--- src/rtl/program_sequencer_pkg.sv ---
// Shared types and helpers for the program sequencer and its return stack.
package seq_pkg;

    // Where the next PC comes from, listed from highest to lowest priority.
    typedef enum logic [2:0] {
        SRC_INIT,
        SRC_HOLD,
        SRC_RET,
        SRC_CALL,
        SRC_BRANCH,
        SRC_INC
    } next_src_t;

    // Widest PC the helper below supports; callers truncate the result.
    localparam int ADDR_MAX_W = 32;

    // Relative target. The low PC_W bits of the sum are the same whether JP
    // is sign- or zero-extended, so a plain add followed by truncation gives
    // PC + signed(JP) modulo 2^PC_W.
    function automatic logic [ADDR_MAX_W-1:0] rel_target(
        input logic [ADDR_MAX_W-1:0] pc,
        input logic [ADDR_MAX_W-1:0] jp
    );
        return pc + jp;
    endfunction

endpackage

--- src/rtl/program_sequencer_if.sv ---
// Control/status bundle between the decoder/branch logic and the sequencer.
//
// Signalling: there is no valid/ready handshake. Every control is a level that
// is sampled on each rising clock edge; the sequencer is always ready and
// every status output is a register that changes one cycle after sampling.
interface program_sequencer_if #(
    parameter int PC_W    = 9,
    parameter int DEPTH_W = 3
);
    logic              Init;
    logic              Halt;
    logic              Branch;
    logic              BrRel;
    logic [PC_W-1:0]   JP;
    logic              Call;
    logic              Ret;
    logic [PC_W-1:0]   PC;
    logic              Done;
    logic [DEPTH_W-1:0] Depth;
    logic              StackErr;

    // Decoder / branch logic side.
    modport master (
        output Init, Halt, Branch, BrRel, JP, Call, Ret,
        input  PC, Done, Depth, StackErr
    );

    // Sequencer side.
    modport slave (
        input  Init, Halt, Branch, BrRel, JP, Call, Ret,
        output PC, Done, Depth, StackErr
    );
endinterface

--- src/rtl/program_sequencer_stack.sv ---
// LIFO of return addresses with a combinational top-of-stack read.
module pc_return_stack #(
    parameter int WIDTH = 9,
    parameter int DEPTH = 4,
    localparam int DEPTH_W = $clog2(DEPTH + 1),
    localparam int IDX_W   = (DEPTH > 1) ? $clog2(DEPTH) : 1
) (
    input  logic               CLK,
    input  logic               Reset,
    input  logic               clear,
    input  logic               push,
    input  logic               pop,
    input  logic [WIDTH-1:0]   din,
    output logic [WIDTH-1:0]   dout,
    output logic [DEPTH_W-1:0] depth,
    output logic               full,
    output logic               empty
);

    logic [WIDTH-1:0]   mem [DEPTH];
    logic [DEPTH_W-1:0] sp;
    logic [IDX_W-1:0]   top_idx;

    assign full    = (sp == DEPTH_W'(DEPTH));
    assign empty   = (sp == '0);
    assign depth   = sp;
    assign top_idx = IDX_W'(sp - DEPTH_W'(1));
    assign dout    = empty ? '0 : mem[top_idx];

    // Stack pointer: clear wins, push/pop on a full/empty stack are ignored.
    always_ff @(posedge CLK or posedge Reset) begin
        if (Reset) begin
            sp <= '0;
        end else if (clear) begin
            sp <= '0;
        end else if (push && !full) begin
            sp <= sp + DEPTH_W'(1);
        end else if (pop && !empty) begin
            sp <= sp - DEPTH_W'(1);
        end
    end

    // Entry storage; contents are don't-care after reset, so no reset here.
    always_ff @(posedge CLK) begin
        if (push && !full && !clear) begin
            mem[IDX_W'(sp)] <= din;
        end
    end

endmodule

--- src/rtl/program_sequencer.sv ---
// Instruction-address generator: PC register, priority select, Done flag,
// sticky stack error, and a hardware return stack for call/return.
module program_sequencer
    import seq_pkg::*;
#(
    parameter int PC_W        = 9,
    parameter int STACK_DEPTH = 4,
    parameter int RESET_PC    = 0,
    localparam int DEPTH_W    = $clog2(STACK_DEPTH + 1)
) (
    input logic               CLK,
    input logic               Reset,
    program_sequencer_if.slave bus
);

    localparam logic [PC_W-1:0] RESET_VAL = PC_W'(RESET_PC);

    next_src_t        src;
    logic [PC_W-1:0]  pc_q;
    logic             done_q;
    logic             err_q;
    logic [PC_W-1:0]  pc_inc;
    logic [PC_W-1:0]  target;
    logic [PC_W-1:0]  st_dout;
    logic             st_full;
    logic             st_empty;
    logic             push;
    logic             pop;
    logic             clear;

    assign pc_inc = pc_q + PC_W'(1);
    assign target = bus.BrRel
                  ? PC_W'(rel_target(ADDR_MAX_W'(pc_q), ADDR_MAX_W'(bus.JP)))
                  : bus.JP;

    // Priority encoder: Init > Halt > Ret > Call > Branch > increment.
    always_comb begin
        src = SRC_INC;
        if (bus.Init)        src = SRC_INIT;
        else if (bus.Halt)   src = SRC_HOLD;
        else if (bus.Ret)    src = SRC_RET;
        else if (bus.Call)   src = SRC_CALL;
        else if (bus.Branch) src = SRC_BRANCH;
    end

    assign clear = (src == SRC_INIT);
    assign push  = (src == SRC_CALL);
    assign pop   = (src == SRC_RET);

    pc_return_stack #(
        .WIDTH (PC_W),
        .DEPTH (STACK_DEPTH)
    ) u_stack (
        .CLK   (CLK),
        .Reset (Reset),
        .clear (clear),
        .push  (push),
        .pop   (pop),
        .din   (pc_inc),
        .dout  (st_dout),
        .depth (bus.Depth),
        .full  (st_full),
        .empty (st_empty)
    );

    // PC, Done and sticky StackErr update according to the winning source.
    always_ff @(posedge CLK or posedge Reset) begin
        if (Reset) begin
            pc_q   <= RESET_VAL;
            done_q <= 1'b0;
            err_q  <= 1'b0;
        end else begin
            done_q <= 1'b0;
            case (src)
                SRC_INIT: begin
                    pc_q  <= RESET_VAL;
                    err_q <= 1'b0;
                end
                SRC_HOLD: begin
                    done_q <= 1'b1;
                end
                SRC_RET: begin
                    if (!st_empty) begin
                        pc_q <= st_dout;
                    end else begin
                        pc_q  <= pc_inc;
                        err_q <= 1'b1;
                    end
                end
                SRC_CALL: begin
                    if (!st_full) begin
                        pc_q <= target;
                    end else begin
                        pc_q  <= pc_inc;
                        err_q <= 1'b1;
                    end
                end
                SRC_BRANCH: pc_q <= target;
                default:    pc_q <= pc_inc;
            endcase
        end
    end

    assign bus.PC       = pc_q;
    assign bus.Done     = done_q;
    assign bus.StackErr = err_q;

endmodule

--- src/flat_wrapper.sv ---
// flat-port wrapper written by rule: the top's interface ports become plain ports
module program_sequencer_flat import seq_pkg::*;
#(
    parameter int PC_W        = 9,
    parameter int STACK_DEPTH = 4,
    parameter int RESET_PC    = 0,
    localparam int DEPTH_W    = $clog2(STACK_DEPTH + 1)
)
  (CLK, Reset, bus_Init, bus_Halt, bus_Branch, bus_BrRel, bus_JP, bus_Call, bus_Ret, bus_PC, bus_Done, bus_Depth, bus_StackErr);
  program_sequencer_if #(.PC_W(PC_W)) bus_i ();
  input logic CLK;
  input logic Reset;
  input wire logic [$bits(bus_i.Init)-1:0] bus_Init;
  input wire logic [$bits(bus_i.Halt)-1:0] bus_Halt;
  input wire logic [$bits(bus_i.Branch)-1:0] bus_Branch;
  input wire logic [$bits(bus_i.BrRel)-1:0] bus_BrRel;
  input wire logic [$bits(bus_i.JP)-1:0] bus_JP;
  input wire logic [$bits(bus_i.Call)-1:0] bus_Call;
  input wire logic [$bits(bus_i.Ret)-1:0] bus_Ret;
  output wire logic [$bits(bus_i.PC)-1:0] bus_PC;
  output wire logic [$bits(bus_i.Done)-1:0] bus_Done;
  output wire logic [$bits(bus_i.Depth)-1:0] bus_Depth;
  output wire logic [$bits(bus_i.StackErr)-1:0] bus_StackErr;
  assign bus_i.Init = bus_Init;
  assign bus_i.Halt = bus_Halt;
  assign bus_i.Branch = bus_Branch;
  assign bus_i.BrRel = bus_BrRel;
  assign bus_i.JP = bus_JP;
  assign bus_i.Call = bus_Call;
  assign bus_i.Ret = bus_Ret;
  assign bus_PC = bus_i.PC;
  assign bus_Done = bus_i.Done;
  assign bus_Depth = bus_i.Depth;
  assign bus_StackErr = bus_i.StackErr;
  program_sequencer #(.PC_W(PC_W), .STACK_DEPTH(STACK_DEPTH), .RESET_PC(RESET_PC)) u_core (.CLK(CLK), .Reset(Reset), .bus(bus_i));
endmodule
--- config.mk ---
export PLATFORM = ihp-sg13g2
export DESIGN_NAME = program_sequencer_flat
export DESIGN_NICKNAME = d
export VERILOG_FILES = /design/src/rtl/program_sequencer_pkg.sv /design/src/rtl/program_sequencer_if.sv /design/src/rtl/program_sequencer_stack.sv /design/src/rtl/program_sequencer.sv /design/src/flat_wrapper.sv
export SDC_FILE = /design/constraint.sdc
export NUM_CORES = 1
export LEC_CHECK = 0
export BUFFER_PORTS_ARGS = -buffer_cell sg13g2_buf_2
export CELL_PAD_IN_SITES_DETAIL_PLACEMENT = 0
export CELL_PAD_IN_SITES_GLOBAL_PLACEMENT = 1
export CORE_MARGIN = 20
export CORE_UTILIZATION = 35
export CTS_CLUSTER_SIZE = 6
export DETAILED_ROUTE_END_ITERATION = 16
export MAX_ROUTING_LAYER = Metal4
export PLACE_DENSITY_LB_ADDON = 0.1
export SETUP_SLACK_MARGIN = 0.5
export SYNTH_ARGS = -nofsm -noshare
export SYNTH_HDL_FRONTEND = slang
export SYNTH_SLANG_ARGS = --single-unit
--- constraint.sdc ---
create_clock -name CLK -period 1.9 [get_ports CLK]
set_input_delay 0.19 -clock CLK [delete_from_list [all_inputs] [get_ports CLK]]
set_output_delay 0.19 -clock CLK [all_outputs]
set_load 0.03 [all_outputs]
==> out/qor.yml, run 1 <==
critical_path:
  path_class: "flop to flop"
  cp.arrival_ns: 1.57
  cp_cell_sequence: "a22oi_1, o21ai_1, buf_2, a221oi_1, or3_1, a221oi_1, buf_2, mux4_1, nand3_1"
  end_kind: "flop"
  crit_start: "u_core.bus.PC[1]"
  required_ns: 2.02
  critical_path_peak_fanout: 5
  start_kind: "flop"
  reg2reg_from: "u_core.bus.PC[1]"
  critPathSlowestCell: "mux4_1"
  max_stage_delay_ns: 0.23
placement:
  dp_hpwl_um: 8304
  placedInstanceArea_sq_um: 6064
  place.gp.congestion: 0.5532
  port_buffers: 30
logic_synthesis:
  ys_seq_area_share_pct: 44.81
  syn_inst: 345
  synth_top_cell_by_area: "dfrbpq_1"
  muxShareOfSynthArea_pct: 8.364
  synth_top_area_share_pct: 44.81
  synth-seq-cells: 50
  netlist-cell-type-count: 29
  ys_top_cells_by_area: "dfrbpq_1 (45%), o21ai_1 (10%), nand2_1 (8.8%), mux4_1 (7.0%), xnor2_1 (3.2%)"
  syn_area_sq_um: 5467
  synth_compound_area_share_pct: 16.42
  synth_flop_cell: "dfrbpq_1"
  avgSynthCellArea_sq_um: 15.85
  synth_xor_area_share_pct: 4.780
  synth_comb_area_leader: "simple AND/OR/NAND/NOR gates"
  yosysWarnings: 1
  yosys.area_share.simple_pct: 21.28
timing:
  fin_skew_ns: 0.007264
  finalCriticalPeriod_ns: 1.452
  setup_violations: 0
  hold_viol: 0
  finalSetupTns_ns: 0
  finalMaxSlewViolations: 0
  relSlewSlack_pct: 87.73
  worstMarginPinSlew_ns: 0.3076
  post-route-period-util_pct: 76.42
  max_freq_mhz: 688.7
  rsz0062_at_grt: "yes"
  drv_fanout: 0
clock_network:
  clock_latency_ns: 0.24
  clock_sinks: 50
  numCtsBuffers: 9
  cts_tree: "done"
  htree_levels: 3
  cts-root-buf: "buf_4"
  clk_pin_slew_ns: 0.05
  clk_path_buf_depth: 2
job:
  max_cap_viol_count: 0
pwr:
  power_leakage_nw: 558.0
  seqPwrFrac_pct: 67.1
  power_frac_comb_pct: 13.9
  p_int_mw: 1.818
  p_switching_mw: 0.4734
  p_clk_share_pct: 19.0
  vdd_drop_max_mv: 3.918
  power.density_nw_per_um2: 357.8
  p_sw_share_pct: 20.66
finish:
  fin_util_pct: 42.43
  syn_to_final_growth_pct: 17.16
  drive_gt1_share_pct: 14.57
  final_nets: 466
  final_area_sq_um: 6405
  diodes: 0
die:
  start_util_pct: 36.21
  n_tap_cell: 0
  fp.dieArea_sq_um: 27220
  die_w_um: 165.0
  dieHeight_um: 165.0
  rows: 32
  coreArea_sq_um: 15100
  ios: 31
routing:
  dr.pass1.iters: 4
  vias: 2644
  avgViaCountPerCell: 5.837
  drc: 0
  detail-route-antenna-nets: 0
  drt-initial-drc-count: 73
  wl_per_cell_um: 23.99
  wirelength_um: 10870
grt:
  grt_pass1_vias: 2729
  grt_use_total_pct: 7.813
  grt_pass1_wl_um: 17340
  grt_overflow: 0
  antenna_found_initial: 0
  grt_max_degree: 9
run_status:
  status: "completed"
min_path:
  holdCritPathClass: "primary input to flop"
  worstHoldStart: "bus_Halt"
[metrics by stage]
stage               hold slack [ns]  setup WS, ns  std cells  power [mW]
global placement             0.2725        0.2395        420       1.859
global route                 0.1818        0.3788        453       2.387
CTS                          0.1682        0.4683        443       2.301
finish                       0.1721        0.4480        453       2.292
detailed placement           0.2771        0.2051        420       1.857
floorplan                    0.2604        0.2239        380       1.765
[layout by cell type (no fill, tap or decap), types with 2 or more instances in the layout]
cell       n
dfrbpq_2   3
tiehi     36
inv_1     16
xnor2_1   12
a22oi_1    8
buf_1     38
nand2b_1  10
nor2_1    14
mux2_1     2
nand3b_1   4
nand3_1   13
a21oi_1    6
and2_1     6
a21o_1    10
o21ai_1   63
buf_2     41
a221oi_1   4
nor3_1     4
buf_4     10
nand2_1   65
nand4_1    7
mux2_2     2
dfrbpq_1  47
nor2b_1    2
or2_1      3
mux4_1    10
xor2_1     6
[power by group through the flow]
stage / Clock, mW / Combinational (mW) / Sequential (mW)
6_report: 0.435 / 0.319 / 1.54
5_1_grt: 0.488 / 0.358 / 1.54
4_1_cts: 0.450 / 0.313 / 1.54
3_5_place_dp: 0 / 0.296 / 1.56
3_3_place_gp: 0 / 0.298 / 1.56
2_1_floorplan: 0 / 0.189 / 1.58
[worst max-delay path: cells and delay by family, from the launching register on]
family	cells	cell delay [ns]
DFF	1	0.20
buffers and inverters	2	0.25
and+or+nand+nor	2	0.22
AOI/OAI and AO/OA	4	0.43
muxes	1	0.23
[sequential cells by signal (all words and copies together) (netlist names)]
signal / cells
u_core.u_stack.mem: 36
u_core.u_stack.depth: 3
u_core.bus.Done: 1
u_core.bus.PC: 9
u_core.bus.StackErr: 1
[what timing repair did]
action	4_1_cts	5_1_grt
hold buffers	0	0
gates resized for setup	6	11
setup buffers	8	10
endpoints found under the setup margin	12	20
pin swaps	3	11
[per-layer routing]
metal / GRT usage (%) / vias up / wire length (um)
Metal1: - / 1426 / -
Metal2: 14.30 / 1209 / 6083
Metal3: 8.838 / 9 / 4744
Metal4: 0 / 0 / 39
Metal5: - / - / 0
[Yosys cell counts, types with 4 or more instances]
cell	n
nand4_1	7
nor2_1	15
nand2_1	66
nand3b_1	4
a21oi_1	6
xnor2_1	12
buf_1	21
a22oi_1	8
xor2_1	6
a21o_1	10
inv_1	10
and2_1	7
nand2b_1	11
mux4_1	10
nand3_1	13
a221oi_1	4
or2_1	4
nor3_1	5
o21ai_1	63
dfrbpq_1	50
[final cells by class]
cell class	instances	area [sq um]
Inverter	10	54.43
Multi-Input combinational cell	262	2809
Timing Repair Buffer	80	662.3
Fill cell	983	8691
Sequential cell	50	2455
Tie cell	36	261.3
Clock buffer	9	130.6
Clock inverter	6	32.66
[final timing paths]
path	endpoint	slack, ns	cells after the start
setup reg to reg	u_core.bus.PC[8]	0.45	9
min in group asynchronous	u_core.u_stack.depth[1]	0.32	2
setup / recovery	u_core.bus.PC[8]	0.45	9
hold reg to reg	u_core.u_stack.mem[0][1]	0.29	2
hold / removal	u_core.bus.Done	0.17	3
max in group asynchronous	u_core.bus.PC[6]	1.23	3
[logic make-up (layout without fill, tap and decap cells)]
logic type | count (synthesis) | count (layout)
xor gates and xnor gates | 18 | 18
AOI/OAI and AO/OA | 91 | 91
and+or+nand+nor | 139 | 139
buffers and inverters | 32 | 105
other | 1 | 36
muxes | 14 | 14
DFF | 50 | 50
No activity file was read; power rests on OpenSTA's default activity.
==> run 2, diff against run 1 <==
- clock period: 1.9 -> 1.35 ns (I/O delays scaled with it)
==> run 2 against run 1 <==
Net effect:
- the flow now finishes with violations (setup timing)
- via count up 6.7%
- count of clock-buffer cells in the layout up 1
- final cell count is 11% higher
- global-route usage increased by 0.17 points
- sequential share of layout area shrank 4.8 points
- first-iteration DRC count is 19% higher
- register-to-register slack got worse by 0.55 ns
- cell area rose by 15%
- combinational power is 69% higher
- die area stayed put
- fmax increased by 0.31%
- sequential power grew 41%
==> out/qor.yml, run 2 (same netlist as run 1, synthesis figures left out) <==
clock_network:
  clock_latency_ns: 0.24
  numCtsBuffers: 9
  cts-root-buf: "buf_4"
  clk_path_buf_depth: 2
  cts_tree: "done"
  clk_pin_slew_ns: 0.06
  htree_levels: 3
  clock_sinks: 50
critical_path:
  cp.arrival_ns: 1.57
  path_class: "flop to flop"
  crit_end: "u_core.bus.PC[8]"
  reg2reg_from: "u_core.bus.PC[1]"
  end_kind: "flop"
  r2r_end: "u_core.bus.PC[8]"
  critical_path_peak_fanout: 4
  crit_start: "u_core.bus.PC[1]"
  required_ns: 1.47
  rr_worst_depth: 9
  r2r_slack_ns: -0.1
  start_kind: "flop"
timing:
  max_freq_mhz: 690.9
  whs_ns: 0.04828
  post-route-period-util_pct: 107.2
  setup_violations: 3
  relSlewSlack_pct: 91.49
  fin_skew_ns: 0.01111
  finalCriticalPeriod_ns: 1.447
  worstMarginPinSlew_ns: 0.2134
  drv_fanout: 0
  setup_ws_ns: -0.09747
  finalMaxSlewViolations: 0
  rsz0062_at_grt: "yes"
  hold_viol: 0
  finalSetupTns_ns: -0.1649
die:
  n_tap_cell: 0
  start_util_pct: 36.21
  rows: 32
  ios: 31
  dieHeight_um: 165.0
  fp.dieArea_sq_um: 27220
  die_w_um: 165.0
  coreArea_sq_um: 15100
routing:
  drc: 0
  drt-initial-drc-count: 87
  wl_per_cell_um: 22.60
  avgViaCountPerCell: 5.633
  wirelength_um: 11320
  dr.pass1.iters: 6
  detail-route-antenna-nets: 0
  vias: 2822
run_status:
  status: "finished, violations left"
  violations: "setup timing"
pwr:
  p_sw_share_pct: 20.52
  power_frac_comb_pct: 16.2
  vdd_drop_max_mv: 9.371
  p_int_mw: 2.641
  power_leakage_nw: 528.2
  power.density_nw_per_um2: 452.0
  finalPower_mw: 3.324
  p_clk_share_pct: 18.6
  seqPwrFrac_pct: 65.2
  p_switching_mw: 0.6821
placement:
  dp_hpwl_um: 8459
  port_buffers: 30
  place.gp.congestion: 0.5532
  dp.cells: 446
  placedInstanceArea_sq_um: 6338
  pre_cts_ws_ns: -0.1180
finish:
  most-common-layout-cells: "o21ai_1 (63), nand2_1 (63), buf_1 (53)"
  syn_to_final_growth_pct: 34.52
  fin_util_pct: 48.71
  fin_cells: 501
  drive_gt1_share_pct: 22.55
  n_fill_cell: 904
  regArea_sq_um: 2466
  largest_reg_flops: 36
  regMostFlops: "u_core.u_stack.mem"
  final_nets: 513
  multi_input_area_sq_um: 2838
  diodes: 0
  final_area_sq_um: 7354
grt:
  grt_pass1_wl_um: 17770
  grt_pass1_vias: 2861
  grt_max_degree: 9
  antenna_found_initial: 0
  grt_use_total_pct: 7.982
  grt_overflow: 0
job:
  max_cap_viol_count: 0
min_path:
  holdCritPathClass: "primary input to flop"
[run 2: cell types whose count changed in the layout (fill, tap and decap cells not counted), moves of 2 or more]
cell      delta
buf_4        +4
dfrbpq_2     +6
nand2_2      +2
and2_2       +2
buf_1       +15
buf_16       +6
buf_8       +18
buf_2        +5
dfrbpq_1     -6
nand2_1      -2
and2_1       -2
[run 2: worst min-delay path by stage]
stage	to	from	slack (ns)	depth (start not counted)
2_1_floorplan	u_core.bus.StackErr	bus_Init	0.25	2
3_3_place_gp	u_core.u_stack.mem[3][8]	u_core.u_stack.mem[3][8]	0.27	2
3_5_place_dp	u_core.u_stack.mem[3][6]	u_core.u_stack.mem[3][6]	0.28	2
4_1_cts	u_core.bus.StackErr	bus_Init	0.04	2
5_1_grt	u_core.bus.StackErr	bus_Init	0.02	2
6_report	u_core.bus.StackErr	bus_Init	0.05	2
[run 2: timing repair]
action,4_1_cts,5_1_grt
endpoints found under the setup margin,53,56
setup buffers,21,18
resized for setup,62,14
pin swaps,29,20
hold buffers,0,0
endpoints found under the hold margin,0,0
[run 2: area by class of cell]
type	count	area share, %
clock buffer	10	1.875
clock inverter	6	0.4441
inverter	10	0.7402
multi-input combinational	262	38.59
sequential	50	33.53
tie	36	3.553
timing repair buffer	127	21.27
[run 2: power groups by stage]
stage | clock network (mW) | logic, mW | registers [mW]
final | 0.619 | 0.538 | 2.17
after global placement | 0 | 0.463 | 2.19
after detailed placement | 0 | 0.462 | 2.19
after global routing | 0.708 | 0.593 | 2.17
after CTS | 0.651 | 0.522 | 2.16
after floorplan | 0 | 0.279 | 2.22
[run 2: critical path, stage by stage, from the launching register on]
cell and delay [ns]:
dfrbpq_2 0.20, a22oi_1 0.08, o21ai_1 0.10, buf_2 0.10, a221oi_1 0.08, or3_1 0.17
a221oi_1 0.18, buf_2 0.15, mux4_1 0.23, nand3_1 0.04
[run 2: routing by layer]
metal / global-route usage [%] / vias to the layer above / routed length [um]
Metal1: - / 1524 / -
Metal2: 14.89 / 1268 / 6469
Metal3: 8.812 / 30 / 4688
Metal4: 0 / 0 / 166
Metal5: - / - / 0
